`src/rtl/ssd_scan_controller.sv`:
```
// -----------------------------------------------------------------------------
// ssd_scan_controller
//
// Time-multiplexed scan controller for a 4-digit seven-segment display.
// Each digit gets BLANK_CYCLES of all-dark dead time, then DIGIT_CYCLES lit.
// The value on screen (shown) is updated only at frame boundaries, from a
// staging register written by load. This keeps a new value from tearing
// mid-frame.
//
// Parameters:
//   DIGIT_CYCLES  cycles each digit is lit (>= 1)
//   BLANK_CYCLES  dark cycles before each digit (>= 1)
//
// Ports:
//   clk         system clock, rising edge
//   rst         asynchronous, active-high reset
//   value[15:0] hex value; nibble k is shown on digit k
//   load        one-cycle strobe; captures value into the staging register
//   dot_en[3:0] per-digit decimal point request (bit k = digit k)
//   lead_blank  1 = suppress leading-zero digits (sampled live)
//   select[1:0] index of the current digit
//   digit_en[3:0] one-hot active-high digit enable; 0000 while dark
//   seg[6:0]    active-low segments {g,f,e,d,c,b,a}
//   dot         active-low decimal point
//   frame_done  one-cycle pulse at each frame boundary
//   pending     staged value not yet displayed
// -----------------------------------------------------------------------------
module ssd_scan_controller #(
  parameter int DIGIT_CYCLES = 50000,
  parameter int BLANK_CYCLES = 500
) (
  input  logic        clk,
  input  logic        rst,
  input  logic [15:0] value,
  input  logic        load,
  input  logic [3:0]  dot_en,
  input  logic        lead_blank,
  output logic [1:0]  select,
  output logic [3:0]  digit_en,
  output logic [6:0]  seg,
  output logic        dot,
  output logic        frame_done,
  output logic        pending
);

  localparam int CNT_MAX = (DIGIT_CYCLES > BLANK_CYCLES) ? DIGIT_CYCLES : BLANK_CYCLES;
  // The counter only has to reach CNT_MAX-1.
  localparam int CNT_W = (CNT_MAX > 1) ? $clog2(CNT_MAX) : 1;
  localparam logic [CNT_W-1:0] BLANK_LAST = CNT_W'(BLANK_CYCLES - 1);
  localparam logic [CNT_W-1:0] DIGIT_LAST = CNT_W'(DIGIT_CYCLES - 1);

  localparam logic [6:0] SEG_DARK = 7'h7F;

  typedef enum logic {
    BLANK = 1'b0,
    LIT   = 1'b1
  } state_t;

  state_t           state, state_next;
  logic [CNT_W-1:0] cnt, cnt_next;
  logic [1:0]       select_next;
  logic             boundary;

  logic [15:0]      staged, shown;

  logic             lit_next;
  logic [3:0]       digit_en_next;
  logic [6:0]       seg_next;
  logic             dot_next;

  function automatic logic [6:0] encode(input logic [3:0] nib);
    logic [6:0] s;
    case (nib)
      4'h0: s = 7'h40;
      4'h1: s = 7'h79;
      4'h2: s = 7'h24;
      4'h3: s = 7'h30;
      4'h4: s = 7'h19;
      4'h5: s = 7'h12;
      4'h6: s = 7'h02;
      4'h7: s = 7'h78;
      4'h8: s = 7'h00;
      4'h9: s = 7'h10;
      4'hA: s = 7'h08;
      4'hB: s = 7'h03;
      4'hC: s = 7'h46;
      4'hD: s = 7'h21;
      4'hE: s = 7'h06;
      default: s = 7'h0E;
    endcase
    return s;
  endfunction

  // Digit k (k >= 1) is a leading zero when nibbles k..3 are all zero.
  // Digit 0 is always displayed.
  function automatic logic suppressed(input logic [1:0] k, input logic [15:0] v,
                                      input logic lb);
    logic z;
    case (k)
      2'd1:    z = (v[15:4]  == 12'h000);
      2'd2:    z = (v[15:8]  == 8'h00);
      2'd3:    z = (v[15:12] == 4'h0);
      default: z = 1'b0;
    endcase
    return lb & z;
  endfunction

  // ---------------------------------------------------------------------------
  // Next-state logic. Select advances only on LIT->BLANK, so it is stable
  // across both phases of a digit.
  // ---------------------------------------------------------------------------
  always_comb begin
    // NOTE: every output of this block gets a default first, so no path can
    // leave a signal unassigned and infer a latch.
    state_next  = state;
    cnt_next    = cnt + CNT_W'(1);
    select_next = select;
    boundary    = 1'b0;
    case (state)
      BLANK: begin
        if (cnt == BLANK_LAST) begin
          state_next = LIT;
          cnt_next   = '0;
        end
      end
      LIT: begin
        if (cnt == DIGIT_LAST) begin
          state_next  = BLANK;
          cnt_next    = '0;
          select_next = select + 2'd1;
          boundary    = (select == 2'd3);
        end
      end
      default: begin
        state_next = BLANK;
        cnt_next   = '0;
      end
    endcase
  end

  // Display outputs are registered from the next state, so they change on the
  // same edge as the transition that causes them. shown never changes while
  // entering or staying in LIT, so using its current value is safe here.
  always_comb begin
    lit_next      = (state_next == LIT) && !suppressed(select_next, shown, lead_blank);
    digit_en_next = 4'b0000;
    seg_next      = SEG_DARK;
    dot_next      = 1'b1;
    if (lit_next) begin
      digit_en_next = 4'b0001 << select_next;
      seg_next      = encode(shown[{select_next, 2'b00} +: 4]);
      dot_next      = ~dot_en[select_next];
    end
  end

  // NOTE: sequential state uses non-blocking assignments so every flop samples
  // the pre-edge values computed above, regardless of statement order.
  always_ff @(posedge clk or posedge rst) begin
    if (rst) begin
      state  <= BLANK;
      cnt    <= '0;
      select <= 2'd0;
    end else begin
      state  <= state_next;
      cnt    <= cnt_next;
      select <= select_next;
    end
  end

  // Double buffer. On a boundary edge shown takes the pre-edge staged value,
  // so a coincident load waits a full frame and keeps pending set.
  always_ff @(posedge clk or posedge rst) begin
    if (rst) begin
      staged     <= 16'h0000;
      shown      <= 16'h0000;
      pending    <= 1'b0;
      frame_done <= 1'b0;
      digit_en   <= 4'b0000;
      seg        <= SEG_DARK;
      dot        <= 1'b1;
    end else begin
      if (load) begin
        staged <= value;
      end
      if (boundary) begin
        shown   <= staged;
        pending <= load;
      end else if (load) begin
        pending <= 1'b1;
      end
      frame_done <= boundary;
      digit_en   <= digit_en_next;
      seg        <= seg_next;
      dot        <= dot_next;
    end
  end

endmodule

```
`config.mk`:
```
export PLATFORM = ihp-sg13g2
export DESIGN_NAME = ssd_scan_controller
export DESIGN_NICKNAME = d
export VERILOG_FILES = /design/src/rtl/ssd_scan_controller.sv
export SDC_FILE = /design/constraint.sdc
export NUM_CORES = 1
export LEC_CHECK = 0
export ABC_AREA = 1
export BUFFER_PORTS_ARGS = -buffer_cell sg13g2_buf_2
export CAP_MARGIN = 20
export CORE_MARGIN = 20
export CORE_UTILIZATION = 40
export CTS_CLUSTER_SIZE = 5
export DETAILED_ROUTE_END_ITERATION = 16
export MAX_ROUTING_LAYER = Metal4
export PLACE_DENSITY = 0.69
export SLEW_MARGIN = 20
export SYNTH_ARGS = -nofsm -noshare
export SYNTH_HDL_FRONTEND = slang
export SYNTH_SLANG_ARGS = --single-unit
```
`constraint.sdc`:
```
create_clock -name clk -period 3.7 [get_ports clk]
set_input_delay 0.74 -clock clk [delete_from_list [all_inputs] [get_ports clk]]
set_output_delay 0.74 -clock clk [all_outputs]
set_load 0.01 [all_outputs]
```
# Word level (Yosys, flattened, before mapping)
# Memories as Yosys holds them, arrays and structs flattened.
# Index checks and enable logic that the tools add are counted.
# Widths: inputs -> output; s select.
# classes
n_addsub	2
n_lt_le_gt_ge	1
eq_ne	6
shifts	2
n_mux	18
bitwise	3
n_reduce_logical	6
# op_table
operator	count
$mux 16	2
$pmux 16 s2	1
$add 16x1->16 const B	1
$eq 16x16->1 const B	1
$eq 16x9->1 const B	1
$shiftx 16x5->4	1
$logic_not 12->1	1
$logic_not 8->1	1
$mux 1	8
$mux 7	1
$eq 2x2->1 const B	3
$logic_not 4->1	1
$mux 2	2
$mux 4	1
$shl 1x2->4 const A	1
$lt 2x3->1 const B	1
$pmux 1 s3	1
$add 2x1->2 const B	1
$bmux 1 s2	1
$eq 2x1->1 const B	1
$not 1->1	2
$pmux 1 s2	1
$reduce_bool 2->1	1
$and 1x1->1	1
other kinds (2)	2
# totals
ff_bits	65
mem_bits_ro	112
in_bits	24
output_inout_bits	16
word_cells	49
memories	1
# memory_table
memory	words	width	rd	rd_ports_with_merged_regs	write_ports	line_no	rtl
(no name shown)	16	7	1	0	0	73	case (nib)

# Logic depth before layout (Yosys ltp)
# Gate-level depths: netlist of the first run.
# depth
depth_word	9
depth_mapped	18
ltp_nobuf	18

# Worst setup path before layout of the first run
# No wires, ideal clock.
# synth_timing
kind	register -> register
startpoint	register cnt[0]
endpoint	register seg[0]
setup_time_ns	0.122
arrival_ns	1.455
t_required_ns	3.578
slack_ns	2.123
path_stages_with_launch	15
path_buffers	0
period_less_slack_ns	1.577
cell_sequence	dfrbpq_1 -> nand2_2 -> nor2b_2 -> nand2_2 -> nor3_2 -> nand2_2 -> xnor2_1 -> nor2_2 -> nand2_1 -> nand3_1 -> nand2_2 -> inv_1 -> nand2_1 -> nand2_1 -> a21oi_2
# synth_between
elab_chain_len	9
word_cells_on_any_way	17
cone_classes	5 x eq/ne; 1 x shift; 7 x mux; 1 x bitwise; 2 x reduce/logical; 1 x memory
# synth_rtl
item	line_no	rtl
from (decl)	60	logic [CNT_W-1:0] cnt, cnt_next;
from (signal assigned)	165	cnt <= cnt_next;
$eq 16x16->1 *	127	if (cnt == DIGIT_LAST) begin
$mux 2 *	127	
$mux 2 *	119	case (state)
named net select_next[0]	61	logic [1:0] select_next;
branches (longest 5 deep; another with $mem_v2 16x7)	--	
$mux 7 *	149	if (lit_next) begin
to (signal assigned)	193	seg <= seg_next;
to (decl)	40	output logic [6:0] seg,
# Mark *: on every way through the listed nets, which the timed path passes.
# A chain may end at the register's enable or synchronous reset.

# Worst setup path after layout of the first run
# layout_timing
startpoint	register cnt[0]
endpoint	register seg[3]
# layout_between
elab_chain_len	9
word_cells_on_any_way	17
cone_classes	5 x eq/ne; 1 x shift; 7 x mux; 1 x bitwise; 2 x reduce/logical; 1 x memory
# layout_rtl
item	line_no
branches (longest 8 deep; another with $mem_v2 16x7)	--
$mux 7 *	149
# Every way passes the cells marked *.

==> metrics, run 1 <==
row cnt=30; Area Overhead vs Synth=16.3%; Design Area, Final=6350 um^2; post-synthesis xor/xnor area fraction=1.86%; initial antenna violation count=0; delay-heaviest family, CP=simple AND/OR/NAND/NOR gates; 1st-pass router iterations=4; CTS H-tree lvls=4; CTS tree=done; Vias/cell=5.46; GR Util All Layers=7.02%; setup TNS=0 ns; drt initial violations=around 120; Pwr Total=approximately 1.5 mW; tap cell count=0; Metal2 usage=around an eighth; Crit-path slowest cell=nand4_1; #FFs+latches synth=65; failing checks=fanout limit; Root Buffer Master=buf_4; pre-CTS setup slack=1.44 ns; final WL=about 8.5 mm; RD Place Congestion=roughly 0.61; first-pass GRT wire length=13.8 mm; starting density of the core=between 40% and 50%; worst slew pin tran=between 0.3 and 0.4 ns; critical-path maximum fanout=8; post-layout net count=approximately 410; kind of critical path=flop to flop; CP Launch Type=flop; GRT Metal4 Usage=less than 1%; Metal2 wire length=4.73 mm; share of layout cells above drive strength 1=roughly a fifth; pin count of the biggest net entering global routing=17; status=finished with violations; WHS=between 0.2 and 0.3 ns; synthesized cell area=about 5500 um^2; clock-pin slew on the worst setup and hold paths=about 0.030 ns; post-synth top area cell=dfrbpq_1; Fill cells=785; Hold Fails Final Rpt=0; compound-cell area share of the yosys netlist=~6.1%; CTS Buf Count=17; Layout Skew=~0.0055 ns; post-synthesis mux area share=around 4.6%; VDD IR max=roughly 4.6 mV; chip height=157 um; Max-Cap Viols=0; core footprint=about 13000 um^2; Netlist cell types=29; FF-to-FF setup slack=1.41 ns; fin crit share=between 60% and 70%; via count=~2200; cts repair resizes=0; Worst EP arrival=2.50 ns; Yosys warning count=1; Max Freq=about 440 MHz; CTS Buffer Depth=2; Routed WL per cell=around 21 um; WL Metal4=~140 um; Synth top area share=58.3%; Die Area=~25000 um^2; Gate Count Post-Synth=around 320; Crit path required time=a little under 4 ns; average cell area after synthesis=17.1 um^2; global route hottest layer=Metal2; PD cells=approximately 240 nW/um^2; Metal3 wire length=approximately 3.7 mm; Congestion Overflow GR=0; top post-synthesis cells by area=dfrbpq_1 58%, nand2_1 5.8%, mux2_1 4.6%; endpoints failing setup=0; Most used DFF post-synth=dfrbpq_1; vias in the first global route=roughly 2300; Die W=between 150 and 200 um; DRC=0; fin crit period=2.29 ns; Detail Placement HPWL=roughly 6.7 mm; PortBufs=39; # hold bufs at CTS=0; count of buffer and inverter cells on the critical path=1; Setup WS post-layout=~1.4 ns; Max stage delay on crit path=0.37 ns; Slew Limit Headroom=about 84%; main combinational cell family by area after synthesis=simple AND/OR/NAND/NOR gates; Simple-Gate Fraction of Synth Area=22.7%; Post-CTS Setup Bufs=0; RSZ-0062 raised after global routing=false; post-synthesis sequential area ratio=around 60%; post-route ant nets=0; clock latency on the worst-skew pair=0.33 ns; clk sinks=65; DP Area=around 5900 um^2; CP endpoint kind=flop; Pleak=460 nW; hold crit path type=flop to flop; syn_nets=343; GR Layer Usage Metal3=between 7 and 8%; Slew Limit Fails=0; Top Ports=40; crit path cell chain=nand2_2, nor2b_2, nand2_2, nor3_2, nand4_1, nand2_2, buf_1, nor2_2, nand2_1, nand3_1, nor3_1, nand2_1, nand2_1, a21oi_1; antenna fix cells=0; max-fanout violation count=1
## metal layers
metal   part of all wire, %  vias to the layer above
Metal5                    0                        -
Metal4                  1.6                        0
Metal3                   43                       22
Metal2                   55                      942
Metal1                    -                     1225
## path summary, 6_finish.rpt
path | from | end | cells after the start
hold reg to reg | cnt[13] | cnt[13] | 1
min in group asynchronous | rst | staged[13] | 2
max in group asynchronous | rst | seg[6] | 5
setup reg to reg | cnt[0] | seg[3] | 14
setup / recovery | cnt[0] | seg[3] | 14
hold / removal | cnt[13] | cnt[13] | 1
## logic make-up (layout without fill, tap and decap cells)
| family | after synthesis | in the layout |
|---|---|---|
| DFF | 65 | 65 |
| AOI/OAI and AO/OA | 35 | 35 |
| muxes | 14 | 14 |
| and+or+nand+nor | 142 | 142 |
| buffers and inverters | 56 | 138 |
| xor gates and xnor gates | 7 | 7 |
## area by class of cell
type	instances	area, um^2	area share (%)
sequential	65	3180	50.1
multi-input combinational	198	1930	30.4
timing repair buffer	57	484	7.63
inverter	49	279	4.40
clock buffer	17	392	6.17
clock inverter	15	81.6	1.29
## synthesized netlist by cell type (2+ instances only)
cell	count
a21oi_1	19
a21oi_2	2
buf_1	5
dfrbpq_1	65
inv_1	46
inv_4	2
mux2_1	14
nand2_1	44
nand2_2	10
nand2b_1	4
nand3_1	14
nand4_1	4
nor2_1	31
nor2_2	5
nor2b_1	5
nor2b_2	4
nor3_1	14
nor3_2	4
o21ai_1	12
xnor2_1	4
xor2_1	3
## placed cells by master, fill, tap and decap left out, types with 3 or more instances in the layout
cell type	Yosys	final
xor2_1	3	3
inv_1	46	61
nor2_1	31	31
nand2_1	44	44
nor2b_1	5	5
dfrbpq_1	65	65
nand3_1	14	14
buf_1	5	18
nand4_1	4	4
nand2_2	10	10
nand2b_1	4	4
nor2_2	5	5
o21ai_1	12	12
nor2b_2	4	4
nor3_1	14	14
buf_2	1	39
xnor2_1	4	4
buf_8	1	16
mux2_1	14	14
a21oi_1	19	19
nor3_2	4	4
## registers in the layout, indices dropped and copies added, names as in the netlist, 2 cells and up
register and cells:
select 2, seg 7, digit_en 4, shown 16, staged 16, cnt 16
## per-stage QoR
| stage | util (%) | instances |
|---|---|---|
| after CTS | 48.0 | 401 |
| final | 48.0 | 401 |
| after global routing | 48.0 | 401 |
| after floorplan | - | 319 |
| after global placement | 44.4 | 369 |
| after detailed placement | 44.4 | 369 |
## where the power goes
part	internal, mW	switching [mW]
logic	0.0173	0.0169
registers	0.959	0.00471
clock network	0.338	0.201
total	1.31	0.223
(Power assumes the default switching activity.)
==> run 2, diff against run 1 <==
--- a/config.mk
+++ b/config.mk
@@ -13,7 +13,7 @@
 export CTS_CLUSTER_SIZE = 5
 export DETAILED_ROUTE_END_ITERATION = 16
 export MAX_ROUTING_LAYER = Metal4
-export PLACE_DENSITY = 0.69
+export PLACE_DENSITY = 0.71
 export SLEW_MARGIN = 20
 export SYNTH_ARGS = -nofsm -noshare
 export SYNTH_HDL_FRONTEND = slang
==> constraint.sdc (replaced) <==
create_clock -name clk -period 2 [get_ports clk]
set_input_delay 0.4 -clock clk [delete_from_list [all_inputs] [get_ports clk]]
set_output_delay 0.4 -clock clk [all_outputs]
set_load 0.01 [all_outputs]
==> metrics, run 2 (synthesis gave the netlist of run 1 again) <==
status=finished with violations (unchanged); failing checks=fanout limit (unchanged); Fill cells=790 (was 785); 1st-pass router iterations=4 (unchanged); Vias/cell=5.51 (was 5.46); CP Launch Type=flop (unchanged); drt initial violations=94 (was 117); origin of the worst setup path=cnt[0] (unchanged); clock latency on the worst-skew pair=0.33 ns (about the same); PD cells=442 nW/um^2 (was 242 nW/um^2); setup TNS=0 ns (unchanged); final WL=8.60 mm (was 8.54 mm); CTS Buf Count=17 (unchanged); fin crit period=1.83 ns (was 2.29 ns); endpoints failing setup=0 (unchanged); post-route ant nets=0 (unchanged); most frequent cells in the layout=65 x dfrbpq_1, 61 x inv_1, 43 x nand2_1, 43 x buf_2, 30 x nor2_1 (was 65 x dfrbpq_1, 61 x inv_1, 44 x nand2_1, 39 x buf_2, 31 x nor2_1); footprint of the multi-input gates=1940 um^2 (was 1930 um^2); WHS=0.237 ns (was 0.288 ns); CTS Buffer Depth=2 (unchanged); Slew Limit Headroom=90.8% (was 84.1%); Crit Reg-Reg Startpoint=cnt[0] (unchanged); Crit path required time=2.21 ns (was 3.91 ns); CTS H-tree lvls=4 (unchanged); PortBufs=39 (unchanged); Slew Limit Fails=0 (unchanged); GR Util All Layers=7.00% (was 7.02%); hold crit path type=input port to flop (was flop to flop); Worst EP arrival=2.04 ns (was 2.50 ns); Detail Placement HPWL=6.65 mm (about the same); CTS tree=done (unchanged); VDD IR max=6.54 mV (was 4.56 mV); critical hold path startpoint=value[15] (was cnt[13]); first-pass GRT wire length=13.6 mm (was 13.8 mm); # hold bufs at CTS=0 (unchanged); clk sinks=65 (unchanged); fin crit share=91.7% (was 61.9%); RD Place Congestion=0.604 (was 0.609); Area Overhead vs Synth=18.0% (was 16.3%); Max-Cap Viols=0 (unchanged); kind of critical path=flop to flop (unchanged); Seq. cell area=3180 um^2 (unchanged); Hold Fails Final Rpt=0 (unchanged); Layout Skew=0.00478 ns (was 0.00546 ns); post-layout net count=421 (was 412); worst slew pin tran=0.230 ns (was 0.399 ns); Root Buffer Master=buf_4 (unchanged); Die Area=24600 um^2 (unchanged); row cnt=30 (unchanged); Regs by FF count=cnt (16), shown (16), staged (16) (unchanged); share of layout cells above drive strength 1=22.4% (was 20.9%); Pleak=455 nW (was 460 nW); Die W=157 um (unchanged); via count=2259 (was 2189); Congestion Overflow GR=0 (unchanged); clock-pin slew on the worst setup and hold paths=0.03 ns (about the same); core footprint=13200 um^2 (unchanged); commonest non-fill, non-tap cell in the layout=dfrbpq_1 (unchanged); RSZ-0062 raised after global routing=false (unchanged); Routed WL per cell=21.0 um (was 21.3 um); tap cell count=0 (unchanged); Final Core Density=48.7% (was 48.0%); initial antenna violation count=0 (unchanged); antenna fix cells=0 (unchanged); CP endpoint kind=flop (unchanged); critical-path maximum fanout=7 (was 8); pin count of the biggest net entering global routing=17 (unchanged); Max Freq=545 MHz (was 437 MHz); Top Ports=40 (unchanged); vias in the first global route=2268 (was 2288); DRC=0 (unchanged); max-fanout violation count=1 (unchanged); chip height=157 um (unchanged); starting density of the core=41.3% (unchanged)
[run 2: per-layer routing]
layer	wire (um)	share of wire, %	track usage [%]	vias to the layer above
Metal5	0	0	-	-
Metal4	178	2.1	0.0943	0
Metal3	3860	45	8.23	36
Metal2	4560	53	12.3	983
Metal1	-	-	-	1240
[run 2: through the flow]
| step | cell area [um^2] | cells | setup slack, ns | total power [mW] |
|---|---|---|---|---|
| 4_1_cts | 6380 | 404 | 0.127 | 2.87 |
| 5_1_grt | 6450 | 410 | 0.00955 | 2.93 |
| 6_report | 6450 | 410 | 0.166 | 2.85 |
| 3_5_place_dp | 5900 | 372 | 0.149 | 1.86 |
| 2_1_floorplan | 5460 | 319 | 0.255 | 1.84 |
| 3_3_place_gp | 5900 | 372 | 0.207 | 1.86 |
[run 2: cell type report]
| type | instances | share of cell area (%) |
|---|---|---|
| sequential | 65 | 49.4 |
| timing repair buffer | 66 | 8.87 |
| clock buffer | 17 | 6.08 |
| multi-input combinational | 198 | 30.1 |
| clock inverter | 15 | 1.27 |
| inverter | 49 | 4.33 |
[run 2: worst max-delay path: stages, from the launching register on]
cell and delay (ns):
dfrbpq_1 0.23, nand2_2 0.08, nor2b_2 0.11, nand2_2 0.11
nor3_2 0.14, nand4_1 0.13, buf_2 0.12, nand2_2 0.08
buf_1 0.12, nand3_1 0.10, nand3_1 0.05, buf_4 0.11
buf_1 0.08, nand3_1 0.14, a21oi_1 0.10
[run 2: worst paths after layout]
check / to / depth (start not counted) / slack (ns)
min: staged[15] / 3 / 0.24
min reg2reg: cnt[13] / 1 / 0.29
max reg2reg: seg[3] / 14 / 0.17
max: seg[3] / 14 / 0.17
max in group asynchronous: staged[10] / 4 / 1.13
min in group asynchronous: cnt[15] / 2 / 0.44
[run 2: repair_timing]
action / CTS / global route
setup buffers: 0 / 7
endpoints found under the setup margin: 0 / 8
resized for setup: 0 / 2
[run 2: power by group]
group / total [mW] / switching [mW] / internal (mW)
logic: 0.0640 / 0.0313 / 0.0326
registers: 1.78 / 0.00804 / 1.77
clock network: 1.00 / 0.380 / 0.624
==> run 3, diff against run 2 <==
--- a/config.mk
+++ b/config.mk
@@ -8,12 +8,13 @@
 export ABC_AREA = 1
 export BUFFER_PORTS_ARGS = -buffer_cell sg13g2_buf_2
 export CAP_MARGIN = 20
-export CORE_MARGIN = 20
+export CORE_MARGIN = 24
 export CORE_UTILIZATION = 40
 export CTS_CLUSTER_SIZE = 5
 export DETAILED_ROUTE_END_ITERATION = 16
 export MAX_ROUTING_LAYER = Metal4
-export PLACE_DENSITY = 0.71
+export PLACE_DENSITY = 0.68
+export REMOVE_ABC_BUFFERS = 1
 export SLEW_MARGIN = 20
 export SYNTH_ARGS = -nofsm -noshare
 export SYNTH_HDL_FRONTEND = slang
==> metrics, run 3 (synthesis gave the netlist of run 1 again) <==
status=finished with violations (unchanged); failing checks=fanout limit (unchanged); chip height=165 um (was 157 um); via count=2254 (was 2259); DP Area=5890 um^2 (was 5900 um^2); CP endpoint kind=flop (unchanged); CTS H-tree lvls=4 (unchanged); max-fanout violation count=1 (unchanged); Metal2 wire length=4.70 mm (was 4.56 mm); Area Overhead vs Synth=18.6% (was 18.0%); Routed WL per cell=21.5 um (was 21.0 um); crit path cell chain=nand2_2, nor2b_2, nand2_2, nor3_2, nand3_1, buf_4, nand2_2, nand2_2, buf_1, nor3_1, nor2b_1, nand2_2, inv_1, nand2_1, nand3_1, a21oi_1 (was nand2_2, nor2b_2, nand2_2, nor3_2, nand4_1, buf_2, nand2_2, buf_1, nand3_1, nand3_1, buf_4, buf_1, nand3_1, a21oi_1); CTS Buffer Depth=2 (unchanged); origin of the worst setup path=cnt[0] (unchanged); clock latency on the worst-skew pair=0.33 ns (about the same); clk sinks=65 (unchanged); clock-pin slew on the worst setup and hold paths=0.03 ns (about the same); count of buffer and inverter cells on the critical path=3 (was 4); Seq pwr share=62.6% (was 62.5%); Worst EP arrival=2.02 ns (was 2.04 ns); GRT Metal4 Usage=0% (was 0.0943%); fin crit period=1.82 ns (was 1.83 ns); Congestion Overflow GR=0 (unchanged); Die Area=27200 um^2 (was 24600 um^2); endpoints failing setup=0 (unchanged); Design Area, Final=6480 um^2 (was 6450 um^2); post-route ant nets=0 (unchanged); Worst R2R Path Depth=16 (was 14); CTS tree=done (unchanged); fin crit share=90.9% (was 91.7%); Die W=165 um (was 157 um); Max-Cap Viols=0 (unchanged); kind of critical path=flop to flop (unchanged); Crit path required time=2.20 ns (was 2.21 ns); first-pass GRT wire length=14.3 mm (was 13.6 mm); vias in the first global route=2356 (was 2268); GR Util All Layers=6.63% (was 7.00%); cell-internal power=2.43 mW (about the same); hold crit path type=input port to flop (unchanged); Regs by FF count=cnt (16), shown (16), staged (16) (unchanged); core footprint=13200 um^2 (unchanged); Detail Placement HPWL=6.85 mm (was 6.65 mm); GR Layer Usage Metal3=7.84% (was 8.23%); Crit Reg-Reg Startpoint=cnt[0] (unchanged); antenna fix cells=0 (unchanged); Crit-path slowest cell=dfrbpq_1 (unchanged); PortBufs=39 (unchanged); Critical R2R Capture=seg[3] (unchanged); final WL=8.90 mm (was 8.60 mm); Pwr Total=2.85 mW (about the same); Slew Limit Fails=0 (unchanged); delay-heaviest family, CP=simple AND/OR/NAND/NOR gates (unchanged); initial antenna violation count=0 (unchanged); Layout Skew=0.00252 ns (was 0.00478 ns); 1st-pass router iterations=4 (unchanged); most frequent cells in the layout=65 x dfrbpq_1, 61 x inv_1, 43 x nand2_1, 40 x buf_2, 30 x nor2_1 (was 65 x dfrbpq_1, 61 x inv_1, 43 x nand2_1, 43 x buf_2, 30 x nor2_1); post-layout net count=424 (was 421); Metal3 wire length=4.09 mm (was 3.86 mm); Max stage delay on crit path=0.22 ns (was 0.23 ns); critical-path maximum fanout=7 (unchanged); Setup crit end=seg[3] (unchanged); WL Metal4=110 um (was 178 um); share of layout cells above drive strength 1=22.0% (was 22.4%); Hold Fails Final Rpt=0 (unchanged); Worst path most repeated cell=nand2_2; CP Launch Type=flop (unchanged); PD cells=440 nW/um^2 (was 442 nW/um^2); Root Buffer Master=buf_4 (unchanged); Slew Limit Headroom=90.4% (was 90.8%); Max Freq=550 MHz (was 545 MHz); drt initial violations=108 (was 94); DRC=0 (unchanged); row cnt=30 (unchanged); Metal2 usage=11.7% (was 12.3%); RD Place Congestion=0.581 (was 0.604); Crit. path cell count=16 (was 14); Vias/cell=5.46 (was 5.51); CTS Buf Count=17 (unchanged); VDD IR max=4.17 mV (was 6.54 mV); Setup WS post-layout=0.182 ns (was 0.166 ns); global route hottest layer=Metal2 (unchanged); worst slew pin tran=0.242 ns (was 0.230 ns); Fill cells=783 (was 790); commonest non-fill, non-tap cell in the layout=dfrbpq_1 (unchanged); pin count of the biggest net entering global routing=17 (unchanged); starting density of the core=41.3% (unchanged); Comb pwr share=2.2% (about the same); Top Ports=40 (unchanged); tap cell count=0 (unchanged); Final Core Density=49.0% (was 48.7%); FF-to-FF setup slack=0.18 ns (was 0.17 ns); Pleak=454 nW (was 455 nW); pre-CTS setup slack=0.100 ns (was 0.149 ns); clock share of power=35.2% (about the same); sw frac=14.7% (about the same); Sw Pwr=0.417 mW (was 0.419 mW)
## run 3: changes by cell type in the layout (fill, tap and decap cells not counted)
| cell | before | now |
|---|---|---|
| buf_1 | 21 | 26 |
| buf_4 | 3 | 4 |
| nor3_1 | 14 | 13 |
| buf_2 | 43 | 40 |
| nor3_2 | 4 | 5 |
## run 3: what timing repair did
| item | 4_1_cts | 5_1_grt |
|---|---|---|
| hold endpoints to repair | 0 | 0 |
| setup buffers | 0 | 11 |
| setup endpoints to repair | 0 | 9 |
| hold buffers | 0 | 0 |
| gates resized for setup | 0 | 3 |
## run 3: power groups by stage
stage | Combinational [mW] | Clock, mW | Sequential, mW
floorplan | 0.0338 | 0 | 1.80
global placement | 0.0626 | 0 | 1.80
detailed placement | 0.0643 | 0 | 1.80
CTS | 0.0644 | 1.03 | 1.78
global route | 0.0712 | 1.09 | 1.78
finish | 0.0630 | 1.00 | 1.78
## run 3: routing by layer
| metal | part of all wire, % | vias up |
|---|---|---|
| Metal1 | - | 1254 |
| Metal2 | 53 | 979 |
| Metal3 | 46 | 21 |
| Metal4 | 1.2 | 0 |
| Metal5 | 0 | - |
## run 3: metrics by stage
stage                     setup TNS (ns)  hold WS [ns]  std cells
after global routing             -0.0301         0.211        413
after detailed placement               0         0.288        371
after global placement                 0         0.275        371
final                                  0         0.234        413
after floorplan                    -6.05         0.260        312
after CTS                              0         0.216        403
## run 3: layout make-up
| cell class | instances | area [um^2] | share of cell area, % |
|---|---|---|---|
| clock buffers | 17 | 392 | 6.05 |
| clock inverters | 15 | 81.6 | 1.26 |
| inverters | 49 | 279 | 4.31 |
| multi-input cells | 198 | 1950 | 30.0 |
| flip-flops and latches | 65 | 3180 | 49.2 |
| repair buffers | 69 | 595 | 9.19 |
## run 3: worst register-to-register path: stages (launching register included)
cell and delay, ns:
dfrbpq_1 0.22, nand2_2 0.07, nor2b_2 0.09, nand2_2 0.12, nor3_2 0.13, nand3_1 0.09
buf_4 0.11, nand2_2 0.03, nand2_2 0.11, buf_1 0.13, nor3_1 0.09, nor2b_1 0.06
nand2_2 0.08, inv_1 0.09, nand2_1 0.05, nand3_1 0.13, a21oi_1 0.10
## run 3: how the worst min path moves through the flow
stage	startpoint	end	cells past startpoint
2_1_floorplan	cnt[13]	cnt[13]	1
3_3_place_gp	cnt[13]	cnt[13]	1
3_5_place_dp	cnt[10]	cnt[10]	1
4_1_cts	value[0]	staged[0]	3
5_1_grt	value[1]	staged[1]	3
6_report	value[0]	staged[0]	3
